$ cat src/rtl/mips_pkg.sv
// mips_pkg: shared encodings for the multicycle MIPS controller.
// Holds the FSM state enum, opcode/funct values, ALU control codes,
// the controller-to-aludec ALU operation class and mux-select codes.
package mips_pkg;

  typedef enum logic [4:0] {
    S_FETCH1  = 5'd0,
    S_FETCH2  = 5'd1,
    S_FETCH3  = 5'd2,
    S_FETCH4  = 5'd3,
    S_DECODE  = 5'd4,
    S_MEMADR  = 5'd5,
    S_LBRD    = 5'd6,
    S_LBWR    = 5'd7,
    S_SBWR    = 5'd8,
    S_RTYPEEX = 5'd9,
    S_RTYPEWR = 5'd10,
    S_BEQEX   = 5'd11,
    S_JEX     = 5'd12,
    S_ADDIEX  = 5'd13,
    S_ADDIWR  = 5'd14
  } state_t;

  // Opcodes (instr[31:26])
  localparam logic [5:0] OP_LB    = 6'b100000;
  localparam logic [5:0] OP_SB    = 6'b101000;
  localparam logic [5:0] OP_RTYPE = 6'b000000;
  localparam logic [5:0] OP_BEQ   = 6'b000100;
  localparam logic [5:0] OP_J     = 6'b000010;
  localparam logic [5:0] OP_ADDI  = 6'b001000;

  // R-type funct codes (instr[5:0])
  localparam logic [5:0] FN_ADD = 6'b100000;
  localparam logic [5:0] FN_SUB = 6'b100010;
  localparam logic [5:0] FN_AND = 6'b100100;
  localparam logic [5:0] FN_OR  = 6'b100101;
  localparam logic [5:0] FN_SLT = 6'b101010;

  // ALU control codes
  localparam logic [2:0] ALU_AND = 3'b000;
  localparam logic [2:0] ALU_OR  = 3'b001;
  localparam logic [2:0] ALU_ADD = 3'b010;
  localparam logic [2:0] ALU_SUB = 3'b110;
  localparam logic [2:0] ALU_SLT = 3'b111;

  // ALU operation class from FSM to aludec. NONE keeps alucontrol at its
  // all-zero default in states that do not use the ALU.
  localparam logic [1:0] ALUOP_NONE  = 2'b00;
  localparam logic [1:0] ALUOP_ADD   = 2'b01;
  localparam logic [1:0] ALUOP_SUB   = 2'b10;
  localparam logic [1:0] ALUOP_FUNCT = 2'b11;

  // ALU B-operand select
  localparam logic [1:0] SRCB_B   = 2'b00;
  localparam logic [1:0] SRCB_ONE = 2'b01;
  localparam logic [1:0] SRCB_IMM = 2'b10;
  localparam logic [1:0] SRCB_OFF = 2'b11;

  // PC source select
  localparam logic [1:0] PCSRC_ALU    = 2'b00;
  localparam logic [1:0] PCSRC_ALUOUT = 2'b01;
  localparam logic [1:0] PCSRC_JUMP   = 2'b10;

endpackage

$ cat src/rtl/controller_aludec.sv
// aludec: combinational ALU decoder.
// Ports:
//   aluop      in  2  operation class from the controller FSM
//   funct      in  6  instr[5:0], used only for the R-type class
//   alucontrol out 3  ALU operation code
module aludec
  import mips_pkg::*;
(
  input  logic [1:0] aluop,
  input  logic [5:0] funct,
  output logic [2:0] alucontrol
);

  always_comb begin
    alucontrol = ALU_AND;
    case (aluop)
      ALUOP_ADD: alucontrol = ALU_ADD;
      ALUOP_SUB: alucontrol = ALU_SUB;
      ALUOP_FUNCT: begin
        case (funct)
          FN_SUB:  alucontrol = ALU_SUB;
          FN_AND:  alucontrol = ALU_AND;
          FN_OR:   alucontrol = ALU_OR;
          FN_SLT:  alucontrol = ALU_SLT;
          default: alucontrol = ALU_ADD;  // includes FN_ADD
        endcase
      end
      default: alucontrol = ALU_AND;
    endcase
  end

endmodule

$ cat src/rtl/controller.sv
// controller: multicycle Moore control FSM for the 8-bit MIPS datapath.
// Fetches each instruction as four byte reads, decodes op, then
// sequences the datapath through execute/memory/writeback states.
// Ports:
//   clk, reset (async active-low)
//   op, funct, zero            from datapath
//   memread, memwrite          memory strobes
//   alusrca, alusrcb, iord     datapath mux selects
//   irwrite                    one-hot instruction byte load
//   memtoreg, regdst, regwrite register file write path
//   pcen, pcsource             PC update
//   alucontrol                 ALU operation
module controller
  import mips_pkg::*;
(
  input  logic       clk,
  input  logic       reset,
  input  logic [5:0] op,
  input  logic [5:0] funct,
  input  logic       zero,
  output logic       memread,
  output logic       memwrite,
  output logic       alusrca,
  output logic [1:0] alusrcb,
  output logic       iord,
  output logic [3:0] irwrite,
  output logic       memtoreg,
  output logic       regdst,
  output logic       regwrite,
  output logic       pcen,
  output logic [1:0] pcsource,
  output logic [2:0] alucontrol
);

  state_t     state_reg, state_next;
  logic       memread_raw, memwrite_raw, regwrite_raw, pcwrite, branch;
  logic [3:0] irwrite_raw;
  logic [1:0] aluop;

  always_ff @(posedge clk or negedge reset) begin
    if (!reset) state_reg <= S_FETCH1;
    else        state_reg <= state_next;
  end

  always_comb begin
    state_next = S_FETCH1;
    case (state_reg)
      S_FETCH1: state_next = S_FETCH2;
      S_FETCH2: state_next = S_FETCH3;
      S_FETCH3: state_next = S_FETCH4;
      S_FETCH4: state_next = S_DECODE;
      S_DECODE: begin
        case (op)
          OP_LB, OP_SB: state_next = S_MEMADR;
          OP_RTYPE:     state_next = S_RTYPEEX;
          OP_BEQ:       state_next = S_BEQEX;
          OP_J:         state_next = S_JEX;
          OP_ADDI:      state_next = S_ADDIEX;
          default:      state_next = S_FETCH1;  // unknown op executes as a no-op
        endcase
      end
      S_MEMADR: begin
        if (op == OP_LB)      state_next = S_LBRD;
        else if (op == OP_SB) state_next = S_SBWR;
        else                  state_next = S_FETCH1;
      end
      S_LBRD:    state_next = S_LBWR;
      S_RTYPEEX: state_next = S_RTYPEWR;
      S_ADDIEX:  state_next = S_ADDIWR;
      default:   state_next = S_FETCH1;  // last state of each instruction, or illegal encoding
    endcase
  end

  always_comb begin
    memread_raw  = 1'b0;
    memwrite_raw = 1'b0;
    alusrca      = 1'b0;
    alusrcb      = SRCB_B;
    iord         = 1'b0;
    irwrite_raw  = 4'b0000;
    memtoreg     = 1'b0;
    regdst       = 1'b0;
    regwrite_raw = 1'b0;
    pcwrite      = 1'b0;
    branch       = 1'b0;
    pcsource     = PCSRC_ALU;
    aluop        = ALUOP_NONE;
    case (state_reg)
      S_FETCH1, S_FETCH2, S_FETCH3, S_FETCH4: begin
        memread_raw = 1'b1;
        iord        = 1'b1;
        alusrca     = 1'b1;
        alusrcb     = SRCB_ONE;
        aluop       = ALUOP_ADD;
        pcwrite     = 1'b1;
        // state index 0..3 selects the instruction byte being loaded
        irwrite_raw = 4'b0001 << state_reg[1:0];
      end
      S_DECODE: begin
        // precompute branch target into aluout
        alusrca = 1'b1;
        alusrcb = SRCB_OFF;
        aluop   = ALUOP_ADD;
      end
      S_MEMADR, S_ADDIEX: begin
        alusrcb = SRCB_IMM;
        aluop   = ALUOP_ADD;
      end
      S_LBRD: memread_raw = 1'b1;
      S_LBWR: begin
        regwrite_raw = 1'b1;
        regdst       = 1'b1;
      end
      S_SBWR: memwrite_raw = 1'b1;
      S_RTYPEEX: aluop = ALUOP_FUNCT;
      S_RTYPEWR: begin
        regwrite_raw = 1'b1;
        memtoreg     = 1'b1;
      end
      S_BEQEX: begin
        aluop    = ALUOP_SUB;
        branch   = 1'b1;
        pcsource = PCSRC_ALUOUT;
      end
      S_JEX: begin
        pcwrite  = 1'b1;
        pcsource = PCSRC_JUMP;
      end
      S_ADDIWR: begin
        regwrite_raw = 1'b1;
        regdst       = 1'b1;
        memtoreg     = 1'b1;
      end
      default: ;
    endcase
  end

  aludec u_aludec (
    .aluop      (aluop),
    .funct      (funct),
    .alucontrol (alucontrol)
  );

  // Strobes are gated by reset so nothing is written while reset is held,
  // even though the FETCH1 state itself would drive them.
  assign memread  = memread_raw  & reset;
  assign memwrite = memwrite_raw & reset;
  assign regwrite = regwrite_raw & reset;
  assign irwrite  = reset ? irwrite_raw : 4'b0000;
  assign pcen     = reset & (pcwrite | (branch & zero));

endmodule

$ cat config.mk
export PLATFORM = asap7
export DESIGN_NAME = controller
export DESIGN_NICKNAME = d
export VERILOG_FILES = /design/src/rtl/mips_pkg.sv /design/src/rtl/controller_aludec.sv /design/src/rtl/controller.sv
export SDC_FILE = /design/constraint.sdc
export NUM_CORES = 1
export LEC_CHECK = 0
export ABC_AREA = 1
export BUFFER_PORTS_ARGS = -buffer_cell BUFx3_ASAP7_75t_R
export CAP_MARGIN = 30
export CORE_MARGIN = 1
export CORE_UTILIZATION = 54
export CORNER = TC
export DETAILED_ROUTE_END_ITERATION = 10
export PLACE_DENSITY = 0.86
export SETUP_SLACK_MARGIN = 20.0
export SYNTH_ARGS = -nofsm -noshare
export SYNTH_HDL_FRONTEND = slang
export SYNTH_HIERARCHICAL = 1
export SYNTH_MINIMUM_KEEP_SIZE = 0
export SYNTH_SLANG_ARGS = --single-unit
export TNS_END_PERCENT = 50
$ cat constraint.sdc
# times in ps, capacitances in fF
create_clock -name clk -period 520 [get_ports clk]
set_input_delay 78 -clock clk [delete_from_list [all_inputs] [get_ports clk]]
set_output_delay 78 -clock clk [all_outputs]
set_load 2 [all_outputs]
; ---- Yosys cells after proc, flatten, opt, wreduce, memory -nomap -nowiden
; Index checks and enable logic that the tools add are counted.
; Widths: inputs -> output; s select.
[classes]
n_eq_ne = 26
shift = 1
muxes = 20
bitwise = 6
n_reduce_logical = 12
[op_table]
columns = operator, n
row1 = $eq 6x6->1 const B, 6
row2 = $pmux 4 s9, 1
row3 = $eq 5x4->1 const B, 7
row4 = $eq 5x3->1 const B, 4
row5 = $pmux 4 s5, 1
row6 = $mux 4, 4
row7 = $reduce_or 5->1, 3
row8 = $pmux 2 s3, 2
row9 = $pmux 3 s4, 1
row10 = $eq 5x2->1 const B, 2
row11 = $mux 1, 9
row12 = $pmux 3 s3, 1
row13 = $reduce_or 2->1, 4
row14 = $reduce_or 7->1, 1
row15 = $eq 6x2->1 const B, 1
row16 = $eq 6x3->1 const B, 1
row17 = $eq 6x4->1 const B, 1
row18 = $logic_not 6->1, 1
row19 = $and 1x1->1, 5
row20 = $eq 5x1->1 const B, 1
row21 = $logic_not 5->1, 1
row22 = $eq 2x2->1 const B, 2
row23 = $pmux 2 s2, 1
row24 = $reduce_or 4->1, 1
row25 = other kinds (4), 4
[word_totals]
register_bits = 5
elab_cells = 66

; ---- Logic depth before layout (Yosys ltp)
; Gate-level depths: netlist of the first run.
[depth]
word_depth = 5
ltp_mapped = 8

; ---- Cells and area by module
; Netlist of the first run, hierarchy kept.
[by_module_without_submodules]
columns = mod, n_inst, cells_each, area_per_inst_um2, seq_area_each_um2
row1 = controller, 1, 80, 9.375, 1.516
row2 = aludec, 1, 19, 2.274, 0.000

; ---- Worst setup path after synthesis of the first run
; Ideal clock, no wire load.
[synth_path]
path_type = reg-to-output
startpoint = register state_reg[1]
endpoint = output port alucontrol[0]
arrival_time_ps = 227.9
t_required_ps = 442.0
slack_ps = 214.1
stages_incl_launch_ff = 8
path_cell_list = DFFASRHQNx1 INVx1 AO21x1 OAI21x1 NAND2x2 NOR2x1 NAND3x1 NAND2x2
[synth_via]
elab_chain_cells = 5
[synth_lines]
columns = element, line_no
row1 = "start, declared", controller.sv:35  ; state_t state_reg, state_next;
row2 = "start signal, assigned", controller.sv:42  ; else state_reg <= state_next;
row3 = $eq 5x3->1 (tied with other cells), controller.sv:88  ; case (state_reg)
row4 = $reduce_or 7->1 (no line), n/a
row5 = $pmux 2 s3 *, controller.sv:88
row6 = named net aluop[0], controller.sv:38  ; logic [1:0] aluop;
row7 = $eq 2x2->1 / $eq 2x1->1 (equally long branches), controller_aludec.sv:16  ; case (aluop)
row8 = $pmux 3 s3 *, controller_aludec.sv:16
row9 = "end, declared", controller.sv:32  ; output logic [2:0] alucontrol
; The timed path passes the listed nets; every way through them passes the cells marked *.

; ---- Final worst setup path of the first run
[layout_path]
startpoint = register state_reg[3]
endpoint = output port alucontrol[0]
; Same word-level chain as after synthesis.

==> impl_metrics.yaml, run 1 <==
clock_network:
  clkSinkCount: 4
  path_clk_slew_ps: 9
  cts_buffers: 3
  cts_resized: 0
  insertion_delay_ps: 34
  postCtsHoldBufs: 0
  clk_path_buf_depth: 2
  cts_tree: "done"
  htreeDepth: 1
  cts_setup_buffers: 0
  cts-root-buf: "BUFx2"
synthesis:
  synthAdderAreaFrac_pct: 0
  seq_area_frac_synth_pct: 13.0
  synth_xor_area_share_pct: 1.38
  syn-cell-area_um2: 11.6
  synth_comb_area_leader: "simple AND/OR/NAND/NOR gates"
  syn_inst: 99
  synth_compound_area_share_pct: 16.1
  ys.warnings.count: 33
  yosysUniqueCellTypes: 29
  synth-simple-area-share_pct: 55.2
  ys_seq_elements: 4
  synth.avg_cell_area_um2: 0.118
cells_and_area:
  fill_cells: 124
  drive_gt1_share_pct: 45.9
  antenna_cells: 0
  layout_common_cells: "BUFx3 (33), NOR2x1 (15), NAND2x1 (11)"
  syn2layout_area_growth_pct: 30.7
  final_common_cell: "BUFx3"
  largest_reg_flops: 4
  nets: 152
  final_util_pct: 76.8
detailed_routing:
  drc_errors: 0
  drt-pass1-iter-count: 2
  wl_m3_um: 112
  wl_m2_um: 71
  drt-total-wl_um: 219
  top_layer_used: "M5"
  ant_nets: 0
  drt-initial-drc-count: 32
  vias: 923
  wl_per_cell_um: 1.31
  dr_wl_m4_um: 26
  drt-vias-per-instance: 5.53
sta:
  period_minus_slack_ps: 381
  slew_headroom_pct: 64.4
  finalSetupViolations: 0
  worst_pin_slew_ps: 114
  maxSlewViolCount: 0
  rsz0062_at_grt: "false"
  min_period_over_period_pct: 73.3
  finalWorstSetupSlack_ps: 139
  finalHoldWorstSlack_ps: 38.3
  fmax_mhz: 2620
  setup_tns_ps: 0
  hold_viol_final: 0
  fin_skew_ps: 1.20
floorplan:
  core_um2: 19.8
  io_pins: 34
  start_util_pct: 58.7
  die_h_um: 6.64
  core.rowCount: 16
  die_w_um: 6.64
  die-area_um2: 44.1
place:
  dp_hpwl_um: 201
  place.port_buffers: 33
  place_ws_ps: 175
  place_congestion: 0.470
worst_setup_path:
  critPathMostFrequentCell: "NAND2x2"
  critPathLaunchType: "register"
  end_kind: "output pin"
  cp_slowest_cell: "DFFASRHQNx1"
  cp.arrival_ps: 303
  cp.required_ps: 442
  path_cells: "INVx4 > AO21x1 > OAI21x1 > NAND2x2 > NOR2x1 > NAND3x1 > NAND2x2 > BUFx3"
  critical_path_class: "reg -> out"
  cp_slowest_stage_delay_ps: 94
  cp_max_fo: 8
hold_path:
  hold_path_class: "in -> async"
grt:
  grt_max_degree: 12
  grt_pass1_vias: 946
  grt_pass1_wl_um: 384
  grtUsageTotal_pct: 6.62
  overflow: 0
job:
  cap_violations: 0
power_and_ir_drop:
  cellLeakagePower_nw: 13.7
  power_density_nw_per_um2: 6720
  peakVddDrop_v: 0.00253
outcome:
  status: "complete, no violations"
==> critical path, delay by kind of cell, from the launching register on <==
family                 cells  cell delay, ps
buffers and inverters      2              48
DFF                        1              94
AOI/OAI and AO/OA          2              55
and+or+nand+nor            4              71
==> Yosys cell counts, drive strengths merged <==
cell type	count	area [µm²]
AND3	8	0.831
AOI21	7	0.816
AO21	4	0.350
TIEHI	1	0.0437
NOR2	16	1.46
NAND2	15	1.55
BUF	3	0.598
NAND3	4	0.773
INV	17	1.02
AOI22	1	0.146
AND4	2	0.204
OAI21	3	0.350
OA21	1	0.102
AND2	7	0.846
NOR3	4	0.773
DFFASRHQN	4	1.52
XNOR2	1	0.160
OA211	1	0.117
==> cell families (layout without fill, tap and decap cells) <==
group | Yosys count | in the layout
and+or+nand+nor | 56 | 56
xor gates and xnor gates | 1 | 1
AOI/OAI and AO/OA | 17 | 17
other | 1 | 4
buffers and inverters | 20 | 53
DFF | 4 | 4
==> through the flow <==
stage / area, µm² / total power, mW / cells
final: 15.2 / 0.102 / 167
after floorplan: 11.8 / 0.0778 / 102
after detailed placement: 15.0 / 0.0933 / 164
after global placement: 15.0 / 0.0926 / 164
after CTS: 15.2 / 0.103 / 167
after global routing: 15.2 / 0.107 / 167
==> worst paths after layout <==
kind	startpoint	to	slack (ps)	depth (start not counted)
min	reset	state_reg[0]$_DFF_PN0_	38	1
min in group clk	op[2]	state_reg[0]$_DFF_PN0_	78	3
max	state_reg[3]$_DFF_PN0_	alucontrol[0]	139	8
max in group asynchronous	reset	state_reg[1]$_DFF_PN0_	468	1
min reg2reg	state_reg[0]$_DFF_PN0_	state_reg[0]$_DFF_PN0_	104	2
max reg2reg	state_reg[2]$_DFF_PN0_	state_reg[2]$_DFF_PN0_	285	6
==> routing by layer <==
metal / vias to the layer above / track usage (%)
M7: - / 0
M6: 0 / 0
M5: 0 / 2.01
M4: 11 / 2.45
M3: 52 / 14.9
M2: 479 / 12.5
M1: 381 / -
==> report_power, final <==
part	internal (mW)	switching, mW
sequential	0.0125	0.00947
clock	0.00579	0.00339
combinational	0.0312	0.0398
==> cell type report <==
| type | count | area [µm²] | share of cell area (%) |
|---|---|---|---|
| timing repair buffer | 33 | 2.89 | 19.0 |
| clock buffer | 3 | 0.219 | 1.44 |
| sequential | 4 | 1.52 | 9.96 |
| tap | 32 | 0.933 | 6.13 |
| inverter | 17 | 1.02 | 6.70 |
| multi-input combinational | 74 | 8.47 | 55.7 |
| tie | 4 | 0.175 | 1.15 |
Power figures use the tool's default switching activity.
==> run 2, diff against run 1 <==
--- a/config.mk
+++ b/config.mk
@@ -9,10 +9,10 @@
 export BUFFER_PORTS_ARGS = -buffer_cell BUFx3_ASAP7_75t_R
 export CAP_MARGIN = 30
 export CORE_MARGIN = 1
-export CORE_UTILIZATION = 54
+export CORE_UTILIZATION = 50
 export CORNER = TC
 export DETAILED_ROUTE_END_ITERATION = 10
-export PLACE_DENSITY = 0.86
+export PLACE_DENSITY = 0.81
 export SETUP_SLACK_MARGIN = 20.0
 export SYNTH_ARGS = -nofsm -noshare
 export SYNTH_HDL_FRONTEND = slang
==> constraint.sdc (replaced) <==
# times in ps, capacitances in fF
create_clock -name clk -period 400 [get_ports clk]
set_input_delay 60 -clock clk [delete_from_list [all_inputs] [get_ports clk]]
set_output_delay 60 -clock clk [all_outputs]
set_load 2 [all_outputs]
==> impl_metrics.yaml, run 2 (same netlist as run 1, synthesis figures left out) <==
cells_and_area:
  antenna_cells: 0
  nets: 152
  final_util_pct: 70.1
  largest_reg_flops: 4
  syn2layout_area_growth_pct: 31.2
  drive_gt1_share_pct: 45.9
  layout_common_cells: "BUFx3 (33), NOR2x1 (15), NAND2x1 (11)"
  final_common_cell: "BUFx3"
  final_cell_area_um2: 15.3
worst_setup_path:
  critPathLaunchType: "register"
  cp.required_ps: 340
  r2r-start: "state_reg[2]$_DFF_PN0_"
  critPathLaunch: "state_reg[3]$_DFF_PN0_"
  end_kind: "output pin"
  critical_path_class: "reg -> out"
  cp_max_fo: 8
  cp.arrival_ps: 300
clock_network:
  path_clk_slew_ps: 10
  postCtsHoldBufs: 0
  cts_setup_buffers: 0
  cts_tree: "done"
  clk_path_buf_depth: 2
  clkSinkCount: 4
  cts_buffers: 3
  cts-root-buf: "BUFx2"
  htreeDepth: 1
  cts_resized: 0
  insertion_delay_ps: 34
grt:
  overflow: 0
  grt_max_degree: 12
  grtUsageTotal_pct: 6.01
  grt_pass1_wl_um: 353
  grt_pass1_vias: 861
place:
  dp_hpwl_um: 191
  place_congestion: 0.479
  dpl-instance-area_um2: 15.1
  place.port_buffers: 33
sta:
  fmax_mhz: 2780
  setup_tns_ps: 0
  rsz0062_at_grt: "false"
  worst_pin_slew_ps: 110
  slew_headroom_pct: 65.7
  min_period_over_period_pct: 90.0
  hold_viol_final: 0
  finalSetupViolations: 0
  maxSlewViolCount: 0
  fin_skew_ps: 1.73
  period_minus_slack_ps: 360
floorplan:
  core.rowCount: 17
  core_um2: 21.8
  start_util_pct: 53.4
  io_pins: 34
  die_h_um: 6.83
  die-area_um2: 46.6
  die_w_um: 6.83
detailed_routing:
  vias: 876
  drt-total-wl_um: 208
  ant_nets: 0
  drt-pass1-iter-count: 2
  drt-initial-drc-count: 22
  drt-vias-per-instance: 5.18
  wl_per_cell_um: 1.23
  drc_errors: 0
job:
  cap_violations: 0
power_and_ir_drop:
  power_mw: 0.132
  power_density_nw_per_um2: 8640
  peakVddDrop_v: 0.00546
  cellLeakagePower_nw: 13.7
hold_path:
  hold_path_class: "in -> async"
outcome:
  status: "complete, no violations"
## run 2: cell counts in the layout (fill, tap and decap cells not counted)
Identical to the previous run, type by type.
## run 2: layout make-up
cell class | instances | area (µm²)
tap | 34 | 0.991
fill | 129 | 6.53
tie | 4 | 0.175
clock buffer | 3 | 0.219
sequential | 4 | 1.52
multi-input combinational | 74 | 8.47
inverter | 17 | 1.02
timing repair buffer | 33 | 2.89
## run 2: stage by stage
step | cells | hold WS (ps) | worst slack, ps
5_1_grt | 169 | 19.1 | 27.2
3_3_place_gp | 166 | 56.7 | 80.8
4_1_cts | 169 | 20.6 | 38.7
3_5_place_dp | 166 | 56.9 | 75.5
2_1_floorplan | 102 | 38.8 | 112
6_report | 169 | 20.5 | 39.8
## run 2: path summary, 6_finish.rpt
path / to / slack [ps] / cells after the start
setup / recovery: alucontrol[0] / 40 / 8
hold / removal: state_reg[2]$_DFF_PN0_ / 21 / 1
setup reg to reg: state_reg[1]$_DFF_PN0_ / 170 / 6
hold reg to reg: state_reg[0]$_DFF_PN0_ / 105 / 2
max in group asynchronous: state_reg[0]$_DFF_PN0_ / 366 / 1
min in group clk: state_reg[0]$_DFF_PN0_ / 61 / 3
## run 2: power by group
group | total [mW] | switching [mW] | internal (mW) | leakage, nW
Combinational | 0.0916 | 0.0511 | 0.0405 | 12.9
Sequential | 0.0284 | 0.0121 | 0.0163 | 0.647
Clock | 0.0121 | 0.00455 | 0.00753 | 0.205
## run 2: per-layer routing
| layer | routed length (µm) | GRT usage, % | part of all wire [%] | vias up |
|---|---|---|---|---|
| M4 | 24 | 2.48 | 12 | 13 |
| M3 | 93 | 11.7 | 45 | 49 |
| M1 | - | - | - | 381 |
| M6 | 0 | 0 | 0 | 0 |
| M2 | 79 | 12.9 | 38 | 433 |
| M5 | 10 | 2.44 | 4.8 | 0 |
| M7 | 0 | 0 | 0 | - |
## run 2: critical path, stage by stage (launching register included)
cell and delay (ps):
DFFASRHQNx1 94, INVx4 28, AO21x1 29, OAI21x1 24
NAND2x2 23, NOR2x1 15, NAND3x1 21, NAND2x2 10
BUFx3 19
==> run 3, diff against run 2 <==
--- a/config.mk
+++ b/config.mk
@@ -8,9 +8,11 @@
 export ABC_AREA = 1
 export BUFFER_PORTS_ARGS = -buffer_cell BUFx3_ASAP7_75t_R
 export CAP_MARGIN = 30
+export CORE_ASPECT_RATIO = 0.75
 export CORE_MARGIN = 1
 export CORE_UTILIZATION = 50
 export CORNER = TC
+export CTS_CLUSTER_SIZE = 25
 export DETAILED_ROUTE_END_ITERATION = 10
 export PLACE_DENSITY = 0.81
 export SETUP_SLACK_MARGIN = 20.0
==> impl_metrics.yaml, run 3 (same netlist as run 1, synthesis figures left out) <==
outcome:
  status: "complete, no violations"
sta:
  slew_headroom_pct: 64.8
  worst_pin_slew_ps: 113
  fin_skew_ps: 1.84
  min_period_over_period_pct: 91.2
  period_minus_slack_ps: 365
  fmax_mhz: 2740
  maxSlewViolCount: 0
  finalHoldWorstSlack_ps: 19.8
  finalSetupViolations: 0
  setup_tns_ps: 0
  rsz0062_at_grt: "false"
  hold_viol_final: 0
grt:
  overflow: 0
  grtUsageTotal_pct: 6.69
  grt.m3_usage_pct: 11.4
  grt_pass1_vias: 927
  grt.m4_usage_pct: 2.71
  grt_max_degree: 12
  grt.busiest_layer: "M2"
  grt_util_m2_pct: 15.6
  grt_pass1_wl_um: 400
power_and_ir_drop:
  cellLeakagePower_nw: 13.7
  power_density_nw_per_um2: 8830
  peakVddDrop_v: 0.00437
worst_setup_path:
  cp_slowest_stage_delay_ps: 95
  critPathLaunchType: "register"
  cp_max_fo: 8
  critical_path_class: "reg -> out"
  cp.arrival_ps: 305
  end_kind: "output pin"
  path_delay_family: "flip-flops"
  path_buf_inv: 2
  cp.required_ps: 340
  path_cells: "INVx4 > AO21x1 > OAI21x1 > NAND2x2 > NOR2x1 > NAND3x1 > NAND2x2 > BUFx3"
  cp_slowest_cell: "DFFASRHQNx1"
  critPathMostFrequentCell: "NAND2x2"
cells_and_area:
  layout_common_cells: "BUFx3 (33), NOR2x1 (15), NAND2x1 (11)"
  drive_gt1_share_pct: 45.9
  multi_input_area_um2: 8.47
  largest_reg_flops: 4
  register_area_um2: 1.52
  antenna_cells: 0
  syn2layout_area_growth_pct: 30.2
  final_common_cell: "BUFx3"
  nets: 152
  fill_cells: 121
clock_network:
  path_clk_slew_ps: 10
  clk_path_buf_depth: 2
  postCtsHoldBufs: 0
  cts-root-buf: "BUFx2"
  cts_buffers: 3
  insertion_delay_ps: 35
  htreeDepth: 1
  cts_tree: "done"
  clkSinkCount: 4
  cts_setup_buffers: 0
  cts_resized: 0
detailed_routing:
  drc_errors: 0
  wl_m3_um: 98
  vias: 974
  wl_per_cell_um: 1.41
  dr_wl_m4_um: 29
  drt-vias-per-instance: 5.90
  wl_m2_um: 90
  ant_nets: 0
  drt-pass1-iter-count: 2
  drt-total-wl_um: 233
  drt-initial-drc-count: 8
floorplan:
  core.rowCount: 15
  die_h_um: 6.18
  start_util_pct: 52.2
  io_pins: 34
  die-area_um2: 46.8
  die_w_um: 7.57
  core_um2: 22.3
place:
  place_congestion: 0.503
  place.port_buffers: 33
  dp_hpwl_um: 202
job:
  cap_violations: 0
hold_path:
  hold_path_class: "in -> async"
run 3: per-layer routing:
metal,part of all wire (%),up-vias
M6,0,0
M1,-,381
M3,42,61
M7,0,-
M4,12,21
M2,39,511
M5,6.4,0
run 3: cell type report:
class                           instances  share of cell area [%]
Inverter                               17                    6.73
Tap cell                               30                    5.77
Tie cell                                4                    1.15
Sequential cell                         4                    10.0
Multi-Input combinational cell         74                    55.9
Clock buffer                            3                    1.44
Timing Repair Buffer                   33                    19.0
run 3: worst register-to-register path, delay by kind of cell, from the launching register on:
kind	cells	stage delay, ps
flops	1	101
simple gates	3	59
buf+inv	2	43
compound gates	1	12
run 3: stage by stage:
step,cell area [µm²],total power [mW],setup WS (ps),util [%],std cells
2_1_floorplan,11.8,0.101,112,-,102
3_3_place_gp,14.9,0.121,80.8,67.0,162
3_5_place_dp,14.9,0.122,73.8,67.0,162
4_1_cts,15.2,0.134,36.9,68.0,165
5_1_grt,15.2,0.139,25.6,68.0,165
6_report,15.2,0.134,35.3,68.0,165
run 3: worst paths after layout:
check | slack (ps) | depth (start not counted) | startpoint | end
min reg2reg | 103 | 2 | state_reg[0]$_DFF_PN0_ | state_reg[0]$_DFF_PN0_
max | 35 | 8 | state_reg[3]$_DFF_PN0_ | alucontrol[0]
max in group asynchronous | 366 | 1 | reset | state_reg[3]$_DFF_PN0_
min | 20 | 1 | reset | state_reg[1]$_DFF_PN0_
min in group clk | 60 | 3 | op[2] | state_reg[0]$_DFF_PN0_
max reg2reg | 165 | 6 | state_reg[2]$_DFF_PN0_ | state_reg[2]$_DFF_PN0_
run 3: power breakdown:
part | total (mW) | internal, mW | switching [mW] | leakage, nW
logic | 0.0929 | 0.0406 | 0.0523 | 12.9
clock network | 0.0123 | 0.00753 | 0.00475 | 0.205
registers | 0.0287 | 0.0163 | 0.0125 | 0.647
